The PDK used here is ASAP7 with modified .lib files: the timing, capacitance and power values were changed, while the .lef, .gds and wire RC files are unchanged. All results below are for the modified .lib, and differ from what the original PDK gives.

$ cat config.mk
export PLATFORM = asap7
export DESIGN_NAME = eer_pkt_receiver
export DESIGN_NICKNAME = d
export VERILOG_FILES = /design/src/rtl/eer_pkg.sv /design/src/rtl/eer_sat_counter.sv /design/src/rtl/eer_pkt_receiver.sv
export SDC_FILE = /design/constraint.sdc
export NUM_CORES = 1
export LEC_CHECK = 0
export BC_NLDM_LIB_FILES = /design/modified/asap7sc7p5t_AO_RVT_FF_nldm_211120.lib /design/modified/asap7sc7p5t_INVBUF_RVT_FF_nldm_220122.lib /design/modified/asap7sc7p5t_OA_RVT_FF_nldm_211120.lib /design/modified/asap7sc7p5t_SIMPLE_RVT_FF_nldm_211120.lib /design/modified/asap7sc7p5t_SEQ_RVT_FF_nldm_220123.lib
export CORE_MARGIN = 1.5
export CORE_UTILIZATION = 40
export CORNER = BC
export CTS_CLUSTER_DIAMETER = 10
export DETAILED_ROUTE_END_ITERATION = 16
export DONT_BUFFER_PORTS = 1
export REMOVE_ABC_BUFFERS = 1
export SLEW_MARGIN = 30
export SYNTH_ARGS = -nofsm -noshare
export SYNTH_HDL_FRONTEND = slang
export SYNTH_SLANG_ARGS = --single-unit
$ cat constraint.sdc
# times in ps, capacitances in fF
create_clock -name clk -period 3110 [get_ports clk]
set_input_delay 311 -clock clk [delete_from_list [all_inputs] [get_ports clk]]
set_output_delay 311 -clock clk [all_outputs]
set_load 2 [all_outputs]
$ cat src/rtl/eer_pkg.sv
// Shared constants and types for the EER-RL packet path.
// The receiver and its testbench use these definitions.
package eer_pkg;

    localparam int unsigned WORD_WIDTH = 16;
    localparam logic [WORD_WIDTH-1:0] BCAST_ID = 16'hFFFF;

    typedef enum logic [2:0] {
        HB   = 3'd0,
        CHE  = 3'd1,
        INV  = 3'd2,
        JOIN = 3'd3,
        DATA = 3'd4,
        ACK  = 3'd5
    } pkt_type_t;

    localparam int unsigned FLD_SRC    = 0;
    localparam int unsigned FLD_DST    = 1;
    localparam int unsigned FLD_HOPS   = 2;
    localparam int unsigned FLD_Q      = 3;
    localparam int unsigned FLD_ENERGY = 4;
    localparam int unsigned FLD_CH     = 5;
    localparam int unsigned FLD_CHHOPS = 6;
    localparam int unsigned FLD_TS     = 7;

    typedef enum logic [1:0] {
        IDLE   = 2'd0,
        FIELDS = 2'd1,
        CHK    = 2'd2,
        HOLD   = 2'd3
    } rx_state_t;

endpackage

$ cat src/rtl/eer_sat_counter.sv
// Saturating up-counter used for the receiver statistics.
module eer_sat_counter #(
    parameter int unsigned CNT_WIDTH = 8
) (
    input  logic                 clk,
    input  logic                 rst,
    input  logic                 inc,
    output logic [CNT_WIDTH-1:0] count
);

    always_ff @(posedge clk or posedge rst) begin
        if (rst) begin
            count <= '0;
        end else if (inc && (count != '1)) begin
            count <= count + CNT_WIDTH'(1);
        end
    end

endmodule

$ cat src/rtl/eer_pkt_receiver.sv
// Word-serial packet deframer: checks header, checksum and address filter,
// then holds the decoded fields on the f* bus until the consumer acknowledges.
module eer_pkt_receiver
    import eer_pkg::*;
#(
    parameter int unsigned              WORD_WIDTH = eer_pkg::WORD_WIDTH,
    parameter int unsigned              NUM_FIELDS = 8,
    parameter logic [WORD_WIDTH-1:0]    BCAST_ID   = eer_pkg::BCAST_ID,
    parameter int unsigned              CNT_WIDTH  = 8
) (
    input  logic                  clk,
    input  logic                  rst,
    input  logic                  en,
    input  logic [WORD_WIDTH-1:0] myNodeID,
    input  logic                  rx_valid,
    output logic                  rx_ready,
    input  logic                  rx_sop,
    input  logic [WORD_WIDTH-1:0] rx_data,
    output logic                  pkt_valid,
    input  logic                  pkt_ack,
    output logic [2:0]            fPacketType,
    output logic [WORD_WIDTH-1:0] fSourceID,
    output logic [WORD_WIDTH-1:0] fDestinationID,
    output logic [WORD_WIDTH-1:0] fSourceHops,
    output logic [WORD_WIDTH-1:0] fQValue,
    output logic [WORD_WIDTH-1:0] fEnergyLeft,
    output logic [WORD_WIDTH-1:0] fChosenCH,
    output logic [WORD_WIDTH-1:0] fHopsFromCH,
    output logic [WORD_WIDTH-1:0] fTimeslot,
    output logic                  iAmDestination,
    output logic                  isBroadcast,
    output logic [CNT_WIDTH-1:0]  cnt_ok,
    output logic [CNT_WIDTH-1:0]  cnt_drop,
    output logic [CNT_WIDTH-1:0]  cnt_err
);

    localparam int unsigned IDX_W = (NUM_FIELDS > 1) ? $clog2(NUM_FIELDS) : 1;
    localparam logic [IDX_W-1:0] LAST_IDX = IDX_W'(NUM_FIELDS - 1);

    rx_state_t             state_q, state_d;
    logic [IDX_W-1:0]      idx_q;
    logic [WORD_WIDTH-1:0] acc_q;
    logic [2:0]            type_q;
    logic [WORD_WIDTH-1:0] shadow_q [NUM_FIELDS];
    logic [WORD_WIDTH-1:0] fld_q    [NUM_FIELDS];
    logic [2:0]            out_type_q;
    logic                  dest_q, bcast_q;

    logic hs, sum_bad, type_bad, echo, foreign, accept;
    logic inc_ok, inc_drop, inc_err;

    assign hs       = rx_valid & rx_ready;
    assign sum_bad  = (acc_q ^ rx_data) != '0;
    assign type_bad = type_q >= 3'd6;
    assign echo     = shadow_q[FLD_SRC] == myNodeID;
    assign foreign  = (shadow_q[FLD_DST] != myNodeID) && (shadow_q[FLD_DST] != BCAST_ID);
    assign accept   = !sum_bad && !type_bad && !echo && !foreign;

    always_ff @(posedge clk or posedge rst) begin
        if (rst) begin
            state_q <= IDLE;
        end else begin
            state_q <= state_d;
        end
    end

    always_comb begin
        state_d = state_q;
        unique case (state_q)
            IDLE:   if (hs && rx_sop) state_d = FIELDS;
            FIELDS: if (hs && !rx_sop && idx_q == LAST_IDX) state_d = CHK;
            CHK: begin
                if (hs) begin
                    if (rx_sop)      state_d = FIELDS;
                    else if (accept) state_d = HOLD;
                    else             state_d = IDLE;
                end
            end
            HOLD:   if (en && pkt_ack) state_d = IDLE;
            default: state_d = IDLE;
        endcase
    end

    always_comb begin
        rx_ready  = en & ~rst & (state_q != HOLD);
        pkt_valid = state_q == HOLD;
        inc_ok    = 1'b0;
        inc_drop  = 1'b0;
        inc_err   = 1'b0;
        if (hs) begin
            if (state_q == FIELDS) begin
                inc_err = rx_sop;
            end else if (state_q == CHK) begin
                if (rx_sop || sum_bad || type_bad) inc_err = 1'b1;
                else if (echo || foreign)          inc_drop = 1'b1;
                else                               inc_ok = 1'b1;
            end
        end
    end

    // Shadow fields fill during reception; outputs copy only on an accepted packet.
    always_ff @(posedge clk or posedge rst) begin
        if (rst) begin
            idx_q      <= '0;
            acc_q      <= '0;
            type_q     <= '0;
            out_type_q <= '0;
            dest_q     <= 1'b0;
            bcast_q    <= 1'b0;
            for (int i = 0; i < NUM_FIELDS; i++) begin
                shadow_q[i] <= '0;
                fld_q[i]    <= '0;
            end
        end else if (hs) begin
            if (rx_sop) begin
                type_q <= rx_data[WORD_WIDTH-1 -: 3];
                acc_q  <= rx_data;
                idx_q  <= '0;
            end else if (state_q == FIELDS) begin
                shadow_q[idx_q] <= rx_data;
                acc_q           <= acc_q ^ rx_data;
                idx_q           <= idx_q + IDX_W'(1);
            end else if (state_q == CHK && accept) begin
                for (int i = 0; i < NUM_FIELDS; i++) fld_q[i] <= shadow_q[i];
                out_type_q <= type_q;
                dest_q     <= (shadow_q[FLD_DST] == myNodeID) && (shadow_q[FLD_DST] != BCAST_ID);
                bcast_q    <= shadow_q[FLD_DST] == BCAST_ID;
            end
        end
    end

    assign fPacketType    = out_type_q;
    assign fSourceID      = fld_q[FLD_SRC];
    assign fDestinationID = fld_q[FLD_DST];
    assign fSourceHops    = fld_q[FLD_HOPS];
    assign fQValue        = fld_q[FLD_Q];
    assign fEnergyLeft    = fld_q[FLD_ENERGY];
    assign fChosenCH      = fld_q[FLD_CH];
    assign fHopsFromCH    = fld_q[FLD_CHHOPS];
    assign fTimeslot      = fld_q[FLD_TS];
    assign iAmDestination = dest_q;
    assign isBroadcast    = bcast_q;

    eer_sat_counter #(.CNT_WIDTH(CNT_WIDTH)) u_cnt_ok (
        .clk   (clk),
        .rst   (rst),
        .inc   (inc_ok),
        .count (cnt_ok)
    );

    eer_sat_counter #(.CNT_WIDTH(CNT_WIDTH)) u_cnt_drop (
        .clk   (clk),
        .rst   (rst),
        .inc   (inc_drop),
        .count (cnt_drop)
    );

    eer_sat_counter #(.CNT_WIDTH(CNT_WIDTH)) u_cnt_err (
        .clk   (clk),
        .rst   (rst),
        .inc   (inc_err),
        .count (cnt_err)
    );

endmodule

$ cat asap7_excerpts/config.mk
# Some lines of asap7/config.mk
# The design's config.mk overrides what is set with ?=.
export DONT_USE_CELLS          = *x1p*_ASAP7* *xp*_ASAP7*
export DONT_USE_CELLS          += SDF* ICG*
export MIN_ROUTING_LAYER       ?= M2
export MIN_CLK_ROUTING_LAYER   ?= M4
export MAX_ROUTING_LAYER       ?= M7
$ cat asap7_excerpts/tech.lef
# Some lines of asap7/lef/asap7_tech_1x_201209.lef
LAYER M2
  TYPE ROUTING ;
  DIRECTION HORIZONTAL ;
  WIDTH 0.018 ;
  PITCH 0.045 0.036 ;
END M2
LAYER M3
  TYPE ROUTING ;
  DIRECTION VERTICAL ;
  PITCH 0.036 ;
  WIDTH 0.018 ;
END M3
LAYER M4
  TYPE ROUTING ;
  DIRECTION HORIZONTAL ;
  PITCH 0.048 ;
  WIDTH 0.024 ;
END M4
LAYER M5
  TYPE ROUTING ;
  DIRECTION VERTICAL ;
  PITCH 0.048 ;
  WIDTH 0.024 ;
END M5
LAYER M6
  TYPE ROUTING ;
  DIRECTION HORIZONTAL ;
  PITCH 0.064 ;
  WIDTH 0.032 ;
END M6
LAYER M7
  TYPE ROUTING ;
  DIRECTION VERTICAL ;
  PITCH 0.064 ;
  WIDTH 0.032 ;
  TYPE ROUTING ;
  DIRECTION VERTICAL ;
END M7
# Some lines of asap7/lef/asap7sc7p5t_28_R_1x_220121a.lef
SITE asap7sc7p5t
  CLASS CORE ;
  SIZE 0.054 BY 0.270 ;
END asap7sc7p5t
$ cat asap7_excerpts/setRC.tcl
# Some lines of asap7/setRC.tcl
# kohm/um and fF/um, for estimates until the routed wires are extracted.
set_layer_rc -layer M2 -resistance 4.62311E-02 -capacitance 1.84542E-01
set_layer_rc -layer M3 -resistance 3.63251E-02 -capacitance 1.53955E-01
set_layer_rc -layer M4 -resistance 2.03083E-02 -capacitance 1.89434E-01
set_layer_rc -layer M5 -resistance 1.93005E-02 -capacitance 1.71593E-01
set_layer_rc -layer M6 -resistance 1.18619E-02 -capacitance 1.76146E-01
set_layer_rc -layer M7 -resistance 1.25311E-02 -capacitance 1.47030E-01
set_wire_rc -signal -resistance 3.23151E-02 -capacitance 1.73323E-01
set_wire_rc -clock -resistance 5.13971E-02 -capacitance 1.44549E-01
$ cat asap7_excerpts/modified/cells.lib
/* modified .lib: these are not the original PDK's values */
/* Excerpt of the modified library that the flow read. It holds, for a selection of cell families,
   the type with the most instances after synthesis of run 1. Some cells of the worst setup path
   after synthesis of run 1 are included. Some of that path's arcs have their delay table, with only
   the index points near the path's slews and loads. Further tables are examples, with their first
   few index points only. Units and nominal conditions, the same in each file, are given once. Other
   cells, attributes and tables are omitted. */
/* /design/modified/asap7sc7p5t_AO_RVT_FF_nldm_211120.lib (modified) */
library (asap7sc7p5t_AO_RVT_FF_nldm_211120) {
  delay_model : table_lookup;
  capacitive_load_unit (1,ff);
  leakage_power_unit : "1pW";
  time_unit : "1ps";
  voltage_unit : "1V";
  nom_voltage : 0.77;
  lu_table_template (delay_template_7x7_x1) {
    variable_1 : input_net_transition;
    variable_2 : total_output_net_capacitance;
  }
  cell (AO21x1_ASAP7_75t_R) {
    area : 0.08748;
    leakage_power () {
      value : 57.4106;
    }
    pin (Y) {
      direction : output;
      function : "(A1 * A2) + (B)";
      max_capacitance : 46.08;
      timing () {
        related_pin : "A1";
        timing_sense : positive_unate;
        timing_type : combinational;
        cell_rise (delay_template_7x7_x1) {
          index_1 ("5, 10, 20");
          index_2 ("0.72, 1.44, 2.88");
          values ( \
            "20.3041, 24.0497, 30.7588", \
            "21.7498, 25.5016, 32.2017", \
            "24.1435, 27.9639, 34.7353" \
          );
        }
      }
    }
    pin (A1) {
      direction : input;
      capacitance : 0.570407;
    }
    pin (A2) {
      direction : input;
      capacitance : 0.583439;
    }
    pin (B) {
      direction : input;
      capacitance : 0.583706;
    }
  }
}
/* /design/modified/asap7sc7p5t_INVBUF_RVT_FF_nldm_220122.lib (modified) */
library (asap7sc7p5t_INVBUF_RVT_FF_nldm_211120) {
  lu_table_template (delay_template_7x7_x1) {
    variable_1 : input_net_transition;
    variable_2 : total_output_net_capacitance;
  }
  cell (BUFx2_ASAP7_75t_R) {
    area : 0.0729;
    leakage_power () {
      value : 74.8016;
    }
    pin (Y) {
      direction : output;
      function : "A";
      max_capacitance : 92.16;
      timing () {
        related_pin : "A";
        timing_sense : positive_unate;
        timing_type : combinational;
        cell_rise (delay_template_7x7_x1) {
          index_1 ("5, 10, 20");
          index_2 ("1.44, 2.88");
          values ( \
            "19.6345, 23.1731", \
            "21.9938, 25.5233", \
            "26.1748, 29.6823" \
          );
        }
      }
    }
    pin (A) {
      direction : input;
      capacitance : 0.582812;
    }
  }
  cell (INVx1_ASAP7_75t_R) {
    area : 0.04374;
    leakage_power () {
      value : 25.1145;
    }
    pin (Y) {
      direction : output;
      function : "!A";
      max_capacitance : 46.08;
      timing () {
        related_pin : "A";
        timing_sense : negative_unate;
        timing_type : combinational;
        cell_rise (delay_template_7x7_x1) {
          index_1 ("5, 10");
          index_2 ("11.52, 23.04, 46.08");
          values ( \
            "35.2916, 67.0003, 130.26", \
            "37.033, 68.6503, 132.003" \
          );
        }
      }
    }
    pin (A) {
      direction : input;
      capacitance : 0.738413;
    }
  }
}
/* /design/modified/asap7sc7p5t_OA_RVT_FF_nldm_211120.lib (modified) */
library (asap7sc7p5t_OA_RVT_FF_nldm_211120) {
  lu_table_template (delay_template_7x7_x1) {
    variable_1 : input_net_transition;
    variable_2 : total_output_net_capacitance;
  }
  power_lut_template (power_template_7x7_x1) {
    variable_1 : input_transition_time;
    variable_2 : total_output_net_capacitance;
  }
  cell (OA21x2_ASAP7_75t_R) {
    area : 0.10206;
    leakage_power () {
      value : 84.059;
    }
    pin (Y) {
      direction : output;
      function : "(A1 * B) + (A2 * B)";
      max_capacitance : 92.16;
      timing () {
        related_pin : "A1";
        timing_sense : positive_unate;
        timing_type : combinational;
        cell_rise (delay_template_7x7_x1) {
          index_1 ("5, 10, 20");
          index_2 ("1.44, 2.88, 5.76");
          values ( \
            "17.6737, 20.5333, 25.4315", \
            "19.3252, 22.1854, 27.0798", \
            "22.4914, 25.3222, 30.2066" \
          );
        }
      }
      internal_power () {
        related_pin : "B";
        when : "(!A1 * A2)";
        rise_power (power_template_7x7_x1) {
          index_1 ("5, 10, 20");
          index_2 ("1.44, 2.88");
          values ( \
            "0.382503, 0.400204", \
            "0.372109, 0.388636", \
            "0.363731, 0.375557" \
          );
        }
      }
    }
    pin (A1) {
      direction : input;
      capacitance : 0.704927;
    }
    pin (A2) {
      direction : input;
      capacitance : 0.739279;
    }
    pin (B) {
      direction : input;
      capacitance : 0.725406;
    }
  }
}
/* /design/modified/asap7sc7p5t_SIMPLE_RVT_FF_nldm_211120.lib (modified) */
library (asap7sc7p5t_SIMPLE_RVT_FF_nldm_250407) {
  lu_table_template (delay_template_7x7) {
    variable_1 : input_net_transition;
    variable_2 : total_output_net_capacitance;
  }
  power_lut_template (power_template_7x7) {
    variable_1 : input_transition_time;
    variable_2 : total_output_net_capacitance;
  }
  cell (AND3x1_ASAP7_75t_R) {
    area : 0.08748;
    pin (Y) {
      direction : output;
      function : "(A * B * C)";
      max_capacitance : 46.08;
      timing () {
        related_pin : "B";
        timing_sense : positive_unate;
        timing_type : combinational;
        cell_rise (delay_template_7x7) {
          index_1 ("160, 320");
          index_2 ("1.44, 2.88, 5.76");
          values ( \
            "41.9693, 47.7683, 57.7246", \
            "51.5811, 57.8208, 68.1542" \
          );
        }
      }
    }
    pin (A) {
      direction : input;
      capacitance : 0.614123;
    }
    pin (B) {
      direction : input;
      capacitance : 0.5757;
    }
    pin (C) {
      direction : input;
      capacitance : 0.606692;
    }
  }
  cell (AND4x1_ASAP7_75t_R) {
    area : 0.10206;
    cell_leakage_power : 84.5801;
    leakage_power () {
      value : 84.5801;
    }
    pin (Y) {
      direction : output;
      function : "(A * B * C * D)";
      max_capacitance : 46.08;
    }
    pin (A) {
      direction : input;
      capacitance : 0.618135;
    }
    pin (B) {
      direction : input;
      capacitance : 0.577027;
    }
    pin (C) {
      direction : input;
      capacitance : 0.575384;
    }
    pin (D) {
      direction : input;
      capacitance : 0.592253;
    }
  }
  cell (NAND2x1_ASAP7_75t_R) {
    area : 0.08748;
    cell_leakage_power : 50.3857;
    leakage_power () {
      value : 50.3857;
    }
    pin (Y) {
      direction : output;
      function : "(!A) + (!B)";
      max_capacitance : 46.08;
      timing () {
        related_pin : "A";
        timing_sense : negative_unate;
        timing_type : combinational;
        cell_rise (delay_template_7x7) {
          index_1 ("5, 10");
          index_2 ("0.72, 1.44");
          values ( \
            "6.97945, 8.78148", \
            "8.45458, 10.2674" \
          );
        }
      }
      internal_power () {
        related_pin : "B";
        rise_power (power_template_7x7) {
          index_1 ("5, 10");
          index_2 ("0.72, 1.44");
          values ( \
            "0.505034, 0.552166", \
            "0.460621, 0.501513" \
          );
        }
      }
    }
    pin (A) {
      direction : input;
      capacitance : 1.30557;
    }
    pin (B) {
      direction : input;
      capacitance : 1.30747;
    }
  }
  cell (NOR2x1_ASAP7_75t_R) {
    area : 0.08748;
    cell_leakage_power : 38.992;
    leakage_power () {
      value : 38.992;
    }
    pin (Y) {
      direction : output;
      function : "(!A * !B)";
      max_capacitance : 46.08;
      timing () {
        related_pin : "A";
        timing_sense : negative_unate;
        timing_type : combinational;
        cell_rise (delay_template_7x7) {
          index_1 ("5, 10");
          index_2 ("0.72, 1.44");
          values ( \
            "9.06105, 11.5838", \
            "10.6886, 13.2919" \
          );
        }
      }
    }
    pin (A) {
      direction : input;
      capacitance : 1.40538;
    }
    pin (B) {
      direction : input;
      capacitance : 1.42441;
    }
  }
  cell (OR3x1_ASAP7_75t_R) {
    area : 0.08748;
    cell_leakage_power : 73.5348;
    leakage_power () {
      value : 73.5348;
    }
    pin (Y) {
      direction : output;
      function : "(A) + (B) + (C)";
      max_capacitance : 46.08;
      timing () {
        related_pin : "A";
        timing_sense : positive_unate;
        timing_type : combinational;
        cell_rise (delay_template_7x7) {
          index_1 ("5, 10");
          index_2 ("0.72, 1.44");
          values ( \
            "10.6845, 12.9107", \
            "12.1897, 14.4187" \
          );
        }
      }
    }
    pin (A) {
      direction : input;
      capacitance : 0.77136;
    }
    pin (B) {
      direction : input;
      capacitance : 0.723561;
    }
    pin (C) {
      direction : input;
      capacitance : 0.762596;
    }
  }
  cell (TIEHIx1_ASAP7_75t_R) {
    area : 0.04374;
    cell_leakage_power : 0.994573;
    leakage_power () {
      value : 0.994573;
    }
    pin (H) {
      direction : output;
      function : "1";
    }
  }
  cell (XNOR2x2_ASAP7_75t_R) {
    area : 0.16038;
    cell_leakage_power : 143.559;
    leakage_power () {
      value : 143.559;
    }
    pin (Y) {
      direction : output;
      function : "(A * B) + (!A * !B)";
      max_capacitance : 92.16;
      timing () {
        related_pin : "A";
        timing_sense : non_unate;
        timing_type : combinational;
        cell_rise (delay_template_7x7) {
          index_1 ("5, 10, 20");
          index_2 ("1.44, 2.88, 5.76");
          values ( \
            "24.2603, 26.9132, 31.676", \
            "25.6121, 28.2713, 33.0293", \
            "27.9781, 30.6339, 35.4042" \
          );
        }
      }
    }
    pin (A) {
      direction : input;
      capacitance : 0.995661;
    }
    pin (B) {
      direction : input;
      capacitance : 0.933193;
    }
  }
}
/* /design/modified/asap7sc7p5t_SEQ_RVT_FF_nldm_220123.lib (modified) */
library (asap7sc7p5t_SEQ_RVT_FF_nldm_220123) {
  lu_table_template (delay_template_7x7) {
    variable_1 : input_net_transition;
    variable_2 : total_output_net_capacitance;
  }
  power_lut_template (passive_power_template_7x1) {
    variable_1 : input_transition_time;
  }
  cell (DFFASRHQNx1_ASAP7_75t_R) {
    area : 0.37908;
    leakage_power () {
      value : 139.19;
    }
    pin (QN) {
      direction : output;
      function : "IQN";
      max_capacitance : 46.08;
      timing () {
        related_pin : "CLK";
        timing_sense : non_unate;
        timing_type : rising_edge;
        cell_rise (delay_template_7x7) {
          index_1 ("5, 10, 20");
          index_2 ("0.72, 1.44");
          values ( \
            "48.0271, 52.6185", \
            "49.9967, 54.6013", \
            "53.5168, 58.122" \
          );
        }
      }
    }
    pin (CLK) {
      direction : input;
      capacitance : 0.477994;
      internal_power () {
        when : "(!D * !RESETN * !SETN * !QN)";
        rise_power (passive_power_template_7x1) {
          index_1 ("5, 10");
          values ( \
            "0.478335, 0.471414" \
          );
        }
      }
    }
    pin (D) {
      direction : input;
      capacitance : 0.592258;
    }
    pin (RESETN) {
      direction : input;
      capacitance : 0.762764;
    }
    pin (SETN) {
      direction : input;
      capacitance : 1.10624;
    }
    ff (IQN,IQNN) {
      clear : "!SETN";
      clocked_on : "CLK";
      next_state : "!D";
      preset : "!RESETN";
    }
  }
}
Results with the modified .lib:
## The excerpt's cells in the synthesized netlist of run 1

Cells by type:

| cell | number | area of all instances (µm²) |
|---|---|---|
| DFFASRHQNx1 | 309 | 117.136 |
| NAND2x1 | 271 | 23.707 |
| OA21x2 | 267 | 27.250 |
| INVx1 | 205 | 8.967 |
| BUFx2 | 60 | 4.374 |
| XNOR2x2 | 31 | 4.972 |
| OR3x1 | 30 | 2.624 |
| AND4x1 | 14 | 1.429 |
| NOR2x1 | 11 | 0.962 |
| AND3x1 | 10 | 0.875 |
| AO21x1 | 10 | 0.875 |
| TIEHIx1 | 1 | 0.044 |
| other types (16) | 147 | 19.144 |
| total | 1366 | 212.358 |

## Slew, load and delay along the worst setup path after synthesis of run 1

Ideal clock, no wire load.

| start of the path | value |
|---|---|
| path type | input port to output port |
| input arrival | 311.0 ps |

Arc by arc:

| cell | arc | edge in and out | slew at the input (ps) | output load (fF) | cell delay (ps) | output arrival (ps) |
|---|---|---|---|---|---|---|
| INVx1 | A -> Y | fall -> rise | 0.0 | 237.34 | 652.9 | 963.9 |
| AND3x1 | B -> Y | rise -> rise | 1473.1 | 2.00 | 124.5 | 1088.4 |

| end of the path | value |
|---|---|
| arrival | 1088.4 ps |
| required time | 2799.0 ps |
| slack | 1710.6 ps |

Results with the modified .lib:
==> flow_summary.json, run 1 <==
{
  "worst-r2r-setup-slack_ps": 2479,
  "fp.coreArea_um2": 522,
  "report.power.total_mw": 0.436,
  "hold_end": "fTimeslot[13]$_DFFE_PP0P_",
  "timing.final.max_slew_violations": 0,
  "layout.area.seq_um2": 117,
  "postSynthRegisterBits": 309,
  "route.detailed.vias_per_inst": 7.03,
  "horizontal_extent_of_the_die_um": 26.0,
  "multi_input_comb_area_um2": 77.4,
  "hold_path.startpoint": "shadow_q[13]$_DFFE_PP0P_",
  "slew-limit-headroom": 0.361,
  "whs_path_depth": 2,
  "rsz0062_at_grt": "false",
  "clock_transition_time_at_the_flip_flop_clock_pins_of_the_worst_setup_and_hold_paths_ps": 21,
  "synth_largest_area_cell": "DFFASRHQNx1_ASAP7_75t_R",
  "area_delta_synth_final_pct": 10.7,
  "final.period_utilization": 0.253,
  "crit-reg2reg-launch": "shadow_q[104]$_DFFE_PP0P_",
  "tritoncts": "done",
  "layout.filler_cells": 2556,
  "clk-insertion-delay-late_ps": 110,
  "yosys_most_used_dff": "DFFASRHQNx1_ASAP7_75t_R",
  "floorplan.initialDensity": 0.407,
  "setup.worst_path.start_class": "primary input",
  "grt_pass1_vias": 11173,
  "power_density_of_the_placed_cells_mw_per_mm2": 1860,
  "synth.top_cells.by_area": "DFFASRHQNx1_ASAP7_75t_R (55%), OA21x2_ASAP7_75t_R (13%), NAND2x1_ASAP7_75t_R (11%)",
  "yosys-top-cells-count": "DFFASRHQNx1_ASAP7_75t_R (309), NAND2x1_ASAP7_75t_R (271), OA21x2_ASAP7_75t_R (267)",
  "grt_start_max_net_pins": 112,
  "detail_route.iter0.violations": 266,
  "netlist-cell-type-count": 28,
  "worstRegToRegCells": 8,
  "final.setup.tns_ps": 0,
  "placed_cells": 1765,
  "grt_first_pass_wirelength_um": 6610,
  "status": "completed",
  "critical_path.endpoint_type": "register",
  "cpPeakStageDelay_ps": 109,
  "required_ps": 3200,
  "firstDrtPassIters": 4,
  "cap_viol_max_count": 0,
  "floorplan.die.height_um": 26.0,
  "place.gp.congestion": 0.546,
  "timing.hold.worst.class": "reg2reg",
  "synth.avg_cell_area_um2": 0.155,
  "route.final.wire_length_um": 4440,
  "post-route-drc-count": 0,
  "fmaxAchievable_mhz": 1270,
  "critPathMaxFanout": 66,
  "ys_warn_count": 1,
  "cts_buffer_depth": 3,
  "synth_cells": 1366,
  "finClkSkew_ps": 9.66,
  "power.leakage_nw": 100,
  "detail_route.wl_per_cell_um": 2.46,
  "drt.antenna.violating_nets": 0,
  "critical_path_arrival_ps": 878,
  "slowest_stage": "BUFx3_ASAP7_75t_R",
  "synth_async_sr_flop_share": 1.00,
  "critical_path.reg2reg.endpoint": "fTimeslot[10]$_DFFE_PP0P_",
  "globalRouteOverflowTotal": 0,
  "final_cells": 1808,
  "finalSetupViolCount": 0,
  "clock_sink_count": 309,
  "finalHoldViolCount": 0,
  "timing_worst_slew_pin_value_ps": 204,
  "top_level_ports": 197,
  "path_class": "in2reg",
  "die-area_um2": 678,
  "global_route.usage.total": 0.0767,
  "cts.repair.resized": 0,
  "synth_top_area_share": 0.552,
  "synth-seq-area-share": 0.552,
  "post-cts-setup-buffers": 0,
  "cts_buffer_count": 20,
  "htree_num_levels": 1,
  "vias": 12714,
  "root_buffer": "BUFx8_ASAP7_75t_R",
  "final_core_utilization": 0.451,
  "synth_area_um2": 212,
  "yosys.cell_count.top_type": "DFFASRHQNx1_ASAP7_75t_R",
  "cts_hold_buffers": 0,
  "min_period_ps": 788,
  "layout.nets": 1665,
  "post-dp-hpwl_um": 3000,
  "antenna-diode-count": 0,
  "share_of_layout_cells_above_drive_strength_1": 0.260,
  "power.ir.vdd_worst_uv": 592,
  "floorplan.rows": 84,
  "io_buffers": 0,
  "cp_cell_sequence": "INVx3, BUFx16f, AND4x1, AND5x1, AND3x4, BUFx3, BUFx6f, OA21x2"
}
[sequential cells by signal, summed over array words and instances (netlist names), 2 cells and up]
name / cells
acc_q: 16
fChosenCH: 16
fDestinationID: 16
fEnergyLeft: 16
fHopsFromCH: 16
fPacketType: 3
fQValue: 16
fSourceHops: 16
fSourceID: 16
fTimeslot: 16
idx_q: 3
shadow_q: 128
state_q: 2
type_q: 3
u_cnt_drop.count: 8
u_cnt_err.count: 8
u_cnt_ok.count: 8
[metal layers]
layer | up-vias | global-route usage | routed length, um
M1 | 4532 | - | -
M6 | 0 | 0 | 0
M3 | 709 | 0.148 | 2060
M4 | 142 | 0.0314 | 517
M2 | 7331 | 0.181 | 1700
M5 | 0 | 0.0171 | 169
M7 | - | 0 | 0
[layout make-up]
class | count | area share
Multi-Input combinational cell | 761 | 0.329
Tap cell | 168 | 0.0208
Clock buffer | 26 | 0.0318
Tie cell | 309 | 0.0575
Sequential cell | 309 | 0.498
Clock inverter | 9 | 0.00732
Timing Repair Buffer | 21 | 0.0167
Inverter | 205 | 0.0383
[worst max-delay path by stage]
| stage | slack (ps) | endpoint | start |
|---|---|---|---|
| 3_3_place_gp | 2205 | fTimeslot[10]$_DFFE_PP0P_ | rst |
| 4_1_cts | 2310 | fSourceHops[10]$_DFFE_PP0P_ | rst |
| 2_1_floorplan | 889 | fChosenCH[0]$_DFFE_PP0P_ | rst |
| 5_1_grt | 2300 | fTimeslot[10]$_DFFE_PP0P_ | rst |
| 6_report | 2322 | fTimeslot[10]$_DFFE_PP0P_ | rst |
| 3_5_place_dp | 2196 | fTimeslot[10]$_DFFE_PP0P_ | rst |
[kinds of logic after synthesis]
group                  count (synthesis)  synth area share
flip-flops                           309             0.552
AO/OA/AOI/OAI                        326             0.160
AND/OR/NAND/NOR                      376             0.159
other                                  1          0.000206
XOR/XNOR                              59            0.0446
buffers and inverters                295            0.0842
[placed cells by master, fill, tap and decap left out, types with 2 or more instances in the layout]
master	instances
INVx3_ASAP7_75t_R	2
BUFx3_ASAP7_75t_R	9
NAND3x1_ASAP7_75t_R	2
DFFASRHQNx1_ASAP7_75t_R	309
OA211x2_ASAP7_75t_R	34
BUFx16f_ASAP7_75t_R	28
OR5x1_ASAP7_75t_R	6
XNOR2x2_ASAP7_75t_R	31
OAI21x1_ASAP7_75t_R	4
AND3x1_ASAP7_75t_R	9
INVx1_ASAP7_75t_R	204
OR4x1_ASAP7_75t_R	15
AND5x1_ASAP7_75t_R	8
BUFx6f_ASAP7_75t_R	4
AND2x2_ASAP7_75t_R	5
BUFx8_ASAP7_75t_R	6
NAND2x1_ASAP7_75t_R	271
XOR2x2_ASAP7_75t_R	28
AO21x1_ASAP7_75t_R	10
OR3x1_ASAP7_75t_R	30
TIEHIx1_ASAP7_75t_R	309
OA21x2_ASAP7_75t_R	267
INVx2_ASAP7_75t_R	3
AOI21x1_ASAP7_75t_R	8
AND4x1_ASAP7_75t_R	14
OR2x2_ASAP7_75t_R	4
NOR2x1_ASAP7_75t_R	11
[critical path, delay by kind of cell]
kind,cells,cell delay (ps)
buffers and inverters,4,254
and+or+nand+nor,3,202
AOI/OAI and AO/OA,1,37
[power breakdown]
part | switching, mW | internal (mW)
combinational | 0.0303 | 0.0512
clock | 0.0580 | 0.0940
sequential | 0.0175 | 0.185
total | 0.106 | 0.330
[stage by stage]
stage,worst slack (ps),hold WS [ps],area (um2)
4_1_cts,2310,54.3,233
6_report,2322,56.0,235
5_1_grt,2300,57.2,235
3_3_place_gp,2205,56.5,223
3_5_place_dp,2196,56.6,223
2_1_floorplan,889,54.1,217
(Power assumes the default switching activity.)
==> run 2, diff against run 1 <==
==> constraint.sdc (replaced) <==
# times in ps, capacitances in fF
create_clock -name clk -period 770 [get_ports clk]
set_input_delay 77 -clock clk [delete_from_list [all_inputs] [get_ports clk]]
set_output_delay 77 -clock clk [all_outputs]
set_load 2 [all_outputs]
Results with the modified .lib:
==> flow_summary.json, run 2 (synthesis gave the netlist of run 1 again) <==
{
  "status": "completed",
  "fmaxAchievable_mhz": 2060,
  "whs_path_depth": 4,
  "detail_route.wl_per_cell_um": 2.61,
  "critPathMaxFanout": 68,
  "rsz0062_at_grt": "false",
  "finalSetupViolCount": 0,
  "crit-reg2reg-launch": "shadow_q[108]$_DFFE_PP0P_",
  "largest-register": "shadow_q",
  "firstDrtPassIters": 4,
  "antenna-diode-count": 0,
  "cap_viol_max_count": 0,
  "cts_buffer_depth": 3,
  "cts.repair.resized": 0,
  "drt.antenna.violating_nets": 0,
  "critical_path_arrival_ps": 573,
  "die-area_um2": 678,
  "timing.final.max_slew_violations": 0,
  "layout.nets": 1702,
  "cts_buffer_count": 21,
  "hold_end": "acc_q[8]$_DFFE_PP0P_",
  "startpoint": "shadow_q[108]$_DFFE_PP0P_",
  "grt_first_pass_wirelength_um": 7050,
  "power_density_of_the_placed_cells_mw_per_mm2": 7350,
  "cts_hold_buffers": 32,
  "timing_worst_slew_pin_value_ps": 195,
  "clk-insertion-delay-late_ps": 110,
  "root_buffer": "BUFx8_ASAP7_75t_R",
  "post-cts-setup-buffers": 0,
  "slew-limit-headroom": 0.392,
  "clock_transition_time_at_the_flip_flop_clock_pins_of_the_worst_setup_and_hold_paths_ps": 20,
  "place.gp.congestion": 0.544,
  "route.detailed.vias_per_inst": 7.22,
  "post-route-drc-count": 0,
  "whs_ps": 6.21,
  "grt_pass1_vias": 11445,
  "worstRegToRegCells": 7,
  "global_route.usage.total": 0.0835,
  "floorplan.initialDensity": 0.407,
  "floorplan.rows": 84,
  "path_class": "reg2reg",
  "mostFrequentLayoutCells": "DFFASRHQNx1_ASAP7_75t_R (309), TIEHIx1_ASAP7_75t_R (309), NAND2x1_ASAP7_75t_R (271), OA21x2_ASAP7_75t_R (267), INVx1_ASAP7_75t_R (204)",
  "placed_cells": 1771,
  "share_of_layout_cells_above_drive_strength_1": 0.276,
  "vias": 13286,
  "critical_path.endpoint_type": "register",
  "worst-r2r-setup-slack_ps": 285,
  "power.leakage_nw": 100,
  "min_period_ps": 485,
  "globalRouteOverflowTotal": 0,
  "power.ir.vdd_worst_uv": 2490,
  "tritoncts": "done",
  "largest_register_ffs": 128,
  "top_level_ports": 197,
  "area_delta_synth_final_pct": 11.3,
  "final.period_utilization": 0.630,
  "critical_path.reg2reg.endpoint": "fHopsFromCH[2]$_DFFE_PP0P_",
  "grt_start_max_net_pins": 103,
  "htree_num_levels": 1,
  "route.final.wire_length_um": 4810,
  "final_cells": 1841,
  "io_buffers": 0,
  "finClkSkew_ps": 10.4,
  "setup.worst_path.start_class": "register",
  "post-dp-hpwl_um": 3020,
  "finalHoldViolCount": 0,
  "fp.coreArea_um2": 522,
  "floorplan.die.height_um": 26.0,
  "hold_path.startpoint": "rx_data[8]",
  "clock_sink_count": 309,
  "detail_route.iter0.violations": 311,
  "final.setup.tns_ps": 0,
  "timing.hold.worst.class": "in2reg",
  "required_ps": 858,
  "horizontal_extent_of_the_die_um": 26.0
}
==> run 2: changes by cell type in the layout (fill, tap and decap cells not counted), moves of 2 or more <==
cell / delta
INVx4_ASAP7_75t_R: +2
BUFx8_ASAP7_75t_R: -3
BUFx3_ASAP7_75t_R: +6
BUFx2_ASAP7_75t_R: +33
BUFx16f_ASAP7_75t_R: -5
INVx2_ASAP7_75t_R: -2
==> run 2: layout make-up <==
class / instances / area, um2
tie: 309 / 13.5
timing repair buffer: 57 / 5.92
multi-input combinational: 761 / 77.4
fill: 2560 / 285
inverter: 205 / 9.00
clock inverter: 9 / 1.84
tap: 168 / 4.90
clock buffer: 23 / 6.69
sequential: 309 / 117
==> run 2: layer usage <==
layer | global-route usage | up-vias | wire length [um]
M5 | 0.0123 | 0 | 137
M6 | 0 | 0 | 0
M1 | - | 4602 | -
M7 | 0 | - | 0
M2 | 0.196 | 7700 | 1800
M3 | 0.167 | 845 | 2290
M4 | 0.0339 | 139 | 578
==> run 2: worst max path at each step <==
stage               slack, ps                           to  cells past startpoint
finish                    285   fHopsFromCH[2]$_DFFE_PP0P_                      7
global route              269   fSourceHops[4]$_DFFE_PP0P_                      7
CTS                       291   fSourceHops[4]$_DFFE_PP0P_                      7
detailed placement        269   fSourceHops[4]$_DFFE_PP0P_                      6
global placement          281  fEnergyLeft[12]$_DFFE_PP0P_                      6
floorplan               -1217     fChosenCH[0]$_DFFE_PP0P_                      5
==> run 2: critical path: stages (launching register included) <==
cell                     delay, ps
DFFASRHQNx1_ASAP7_75t_R         76
XOR2x2_ASAP7_75t_R              37
AND4x1_ASAP7_75t_R              27
AND5x1_ASAP7_75t_R              33
AO21x1_ASAP7_75t_R              54
AND3x4_ASAP7_75t_R              98
BUFx6f_ASAP7_75t_R              74
OA21x2_ASAP7_75t_R              31
==> run 2: report_power, final <==
| part | leakage [nW] | internal, mW | switching (mW) |
|---|---|---|---|
| Sequential | 26.0 | 0.749 | 0.0699 |
| Clock | 6.43 | 0.344 | 0.233 |
| Combinational | 67.8 | 0.210 | 0.131 |
==> run 2: through the flow <==
step | util | worst slack (ps) | area (um2) | total power [mW]
floorplan | - | -1217 | 217 | 1.15
global placement | 0.429 | 281 | 224 | 1.16
detailed placement | 0.429 | 269 | 224 | 1.16
CTS | 0.450 | 291 | 235 | 1.75
global route | 0.453 | 269 | 236 | 1.78
finish | 0.453 | 285 | 236 | 1.74
==> run 3, diff against run 2 <==
==> constraint.sdc (replaced) <==
# times in ps, capacitances in fF
create_clock -name clk -period 420 [get_ports clk]
set_input_delay 42 -clock clk [delete_from_list [all_inputs] [get_ports clk]]
set_output_delay 42 -clock clk [all_outputs]
set_load 2 [all_outputs]
Results with the modified .lib:
==> flow_summary.json, run 3 (synthesis gave the netlist of run 1 again) <==
{
  "status": "completed",
  "hold_path.startpoint": "rx_data[4]",
  "route.final.wire_length_um": 4880,
  "clock_transition_time_at_the_flip_flop_clock_pins_of_the_worst_setup_and_hold_paths_ps": 22,
  "largest_register_ffs": 128,
  "critical_path_arrival_ps": 486,
  "dr_wl_m4_um": 563,
  "tritoncts": "done",
  "final_design_area_no_fill_um2": 242,
  "die-area_um2": 678,
  "final_cells": 1909,
  "worst-r2r-setup-slack_ps": 24,
  "timing.hold.worst.class": "in2reg",
  "horizontal_extent_of_the_die_um": 26.0,
  "required_ps": 510,
  "cts_buffer_depth": 3,
  "share_of_layout_cells_above_drive_strength_1": 0.303,
  "setup.worst_path.start_class": "register",
  "top_level_ports": 197,
  "detailedPlace.worstSlack_ps": 41.2,
  "final.period_utilization": 0.943,
  "global_route.usage.total": 0.0842,
  "floorplan.rows": 84,
  "detail_route.wirelength.m2_um": 1880,
  "finalSetupViolCount": 0,
  "cts.repair.resized": 0,
  "vias": 13612,
  "detail_route.wl_per_cell_um": 2.55,
  "drt.antenna.violating_nets": 0,
  "m3WireLength_um": 2280,
  "floorplan.initialDensity": 0.407,
  "root_buffer": "BUFx8_ASAP7_75t_R",
  "clk-insertion-delay-late_ps": 114,
  "place.gp.congestion": 0.551,
  "io_buffers": 0,
  "placedInstanceArea_um2": 226,
  "power.leakage_nw": 106,
  "fp.coreArea_um2": 522,
  "critical_path.reg2reg.endpoint": "fTimeslot[8]$_DFFE_PP0P_",
  "critical_path.endpoint_type": "register",
  "cap_viol_max_count": 0,
  "power.ir.vdd_worst_uv": 4120,
  "rsz0062_at_grt": "false",
  "firstDrtPassIters": 4,
  "mostFrequentLayoutCells": "DFFASRHQNx1_ASAP7_75t_R (309), TIEHIx1_ASAP7_75t_R (309), NAND2x1_ASAP7_75t_R (271), OA21x2_ASAP7_75t_R (267), INVx1_ASAP7_75t_R (204)",
  "fmaxAchievable_mhz": 2530,
  "grt_start_max_net_pins": 88,
  "placed_cells": 1790,
  "route.detailed.vias_per_inst": 7.13,
  "antenna-diode-count": 0,
  "path_class": "reg2reg",
  "cts_buffer_count": 21,
  "whs_path_depth": 3,
  "slew-limit-headroom": 0.315,
  "detail_route.iter0.violations": 292,
  "cts_hold_buffers": 80,
  "min_period_ps": 396,
  "finClkSkew_ps": 12.9,
  "worstRegToRegCells": 7,
  "globalRouteOverflowTotal": 0,
  "timing_worst_slew_pin_value_ps": 219,
  "layout.nets": 1764,
  "htree_num_levels": 1,
  "post-route-drc-count": 0,
  "timing.final.max_slew_violations": 0,
  "crit-reg2reg-launch": "acc_q[10]$_DFFE_PP0P_",
  "post-cts-setup-buffers": 0,
  "grt_pass1_vias": 11871,
  "critPathMaxFanout": 32,
  "post-dp-hpwl_um": 3110,
  "finalHoldViolCount": 0,
  "largest-register": "shadow_q",
  "hold_end": "shadow_q[116]$_DFFE_PP0P_",
  "grt_first_pass_wirelength_um": 7140,
  "power_density_of_the_placed_cells_mw_per_mm2": 13600,
  "area_delta_synth_final_pct": 14.0,
  "clock_sink_count": 309,
  "final.setup.worst_slack_ps": 24.1,
  "floorplan.die.height_um": 26.0,
  "final.setup.tns_ps": 0
}
## run 3: cell count changes in the layout (fill, tap and decap cells not counted), moves of 2 or more
| cell | previous run | this run |
|---|---|---|
| BUFx16f_ASAP7_75t_R | 23 | 21 |
| BUFx2_ASAP7_75t_R | 33 | 82 |
| BUFx3_ASAP7_75t_R | 15 | 19 |
| BUFx6f_ASAP7_75t_R | 5 | 19 |
| CKINVDCx10_ASAP7_75t_R | 0 | 4 |
| CKINVDCx5p33_ASAP7_75t_R | 2 | 0 |
| INVx3_ASAP7_75t_R | 1 | 3 |
## run 3: power breakdown
group	leakage, nW	switching [mW]	internal (mW)
Combinational	72.9	0.252	0.406
Sequential	26.0	0.126	1.37
Clock	7.04	0.456	0.683
## run 3: worst max-delay path by stage
stage,startpoint,to,cells past startpoint
4_1_cts,acc_q[10]$_DFFE_PP0P_,fTimeslot[8]$_DFFE_PP0P_,7
6_report,acc_q[10]$_DFFE_PP0P_,fTimeslot[8]$_DFFE_PP0P_,7
2_1_floorplan,rst,fChosenCH[0]$_DFFE_PP0P_,5
3_5_place_dp,acc_q[3]$_DFFE_PP0P_,fTimeslot[8]$_DFFE_PP0P_,7
3_3_place_gp,acc_q[3]$_DFFE_PP0P_,fTimeslot[8]$_DFFE_PP0P_,7
5_1_grt,acc_q[10]$_DFFE_PP0P_,fEnergyLeft[13]$_DFFE_PP0P_,7
## run 3: metal layers
metal	GRT usage	share of wire	up-vias
M7	0	0	-
M6	0	0	0
M5	0.0159	0.032	0
M4	0.0304	0.12	138
M3	0.165	0.47	800
M2	0.203	0.39	7942
M1	-	-	4732
## run 3: final cells by class
class                   count  area (um2)
repair buffers            119        10.6
fillers                  2596         280
flip-flops and latches    309         117
inverters                 205        9.00
clock inverters            13        2.39
multi-input cells         761        77.4
well taps                 168        4.90
tie cells                 309        13.5
clock buffers              25        7.09
## run 3: worst max-delay path: stages (launching register included)
cell and delay [ps]:
DFFASRHQNx1_ASAP7_75t_R 68, XOR2x2_ASAP7_75t_R 38, AND4x1_ASAP7_75t_R 27, AND3x1_ASAP7_75t_R 28, AND5x1_ASAP7_75t_R 44, AND3x4_ASAP7_75t_R 60
BUFx6f_ASAP7_75t_R 60, OA21x2_ASAP7_75t_R 29
## run 3: metrics by stage
step                      power (mW)  hold WS [ps]  utilization
final                           3.30          3.15        0.464
after global routing            3.38          1.26        0.464
after CTS                       3.31        0.0132        0.463
after detailed placement        2.15          47.1        0.434
after global placement          2.14          47.0        0.434
after floorplan                 2.11          45.8            -
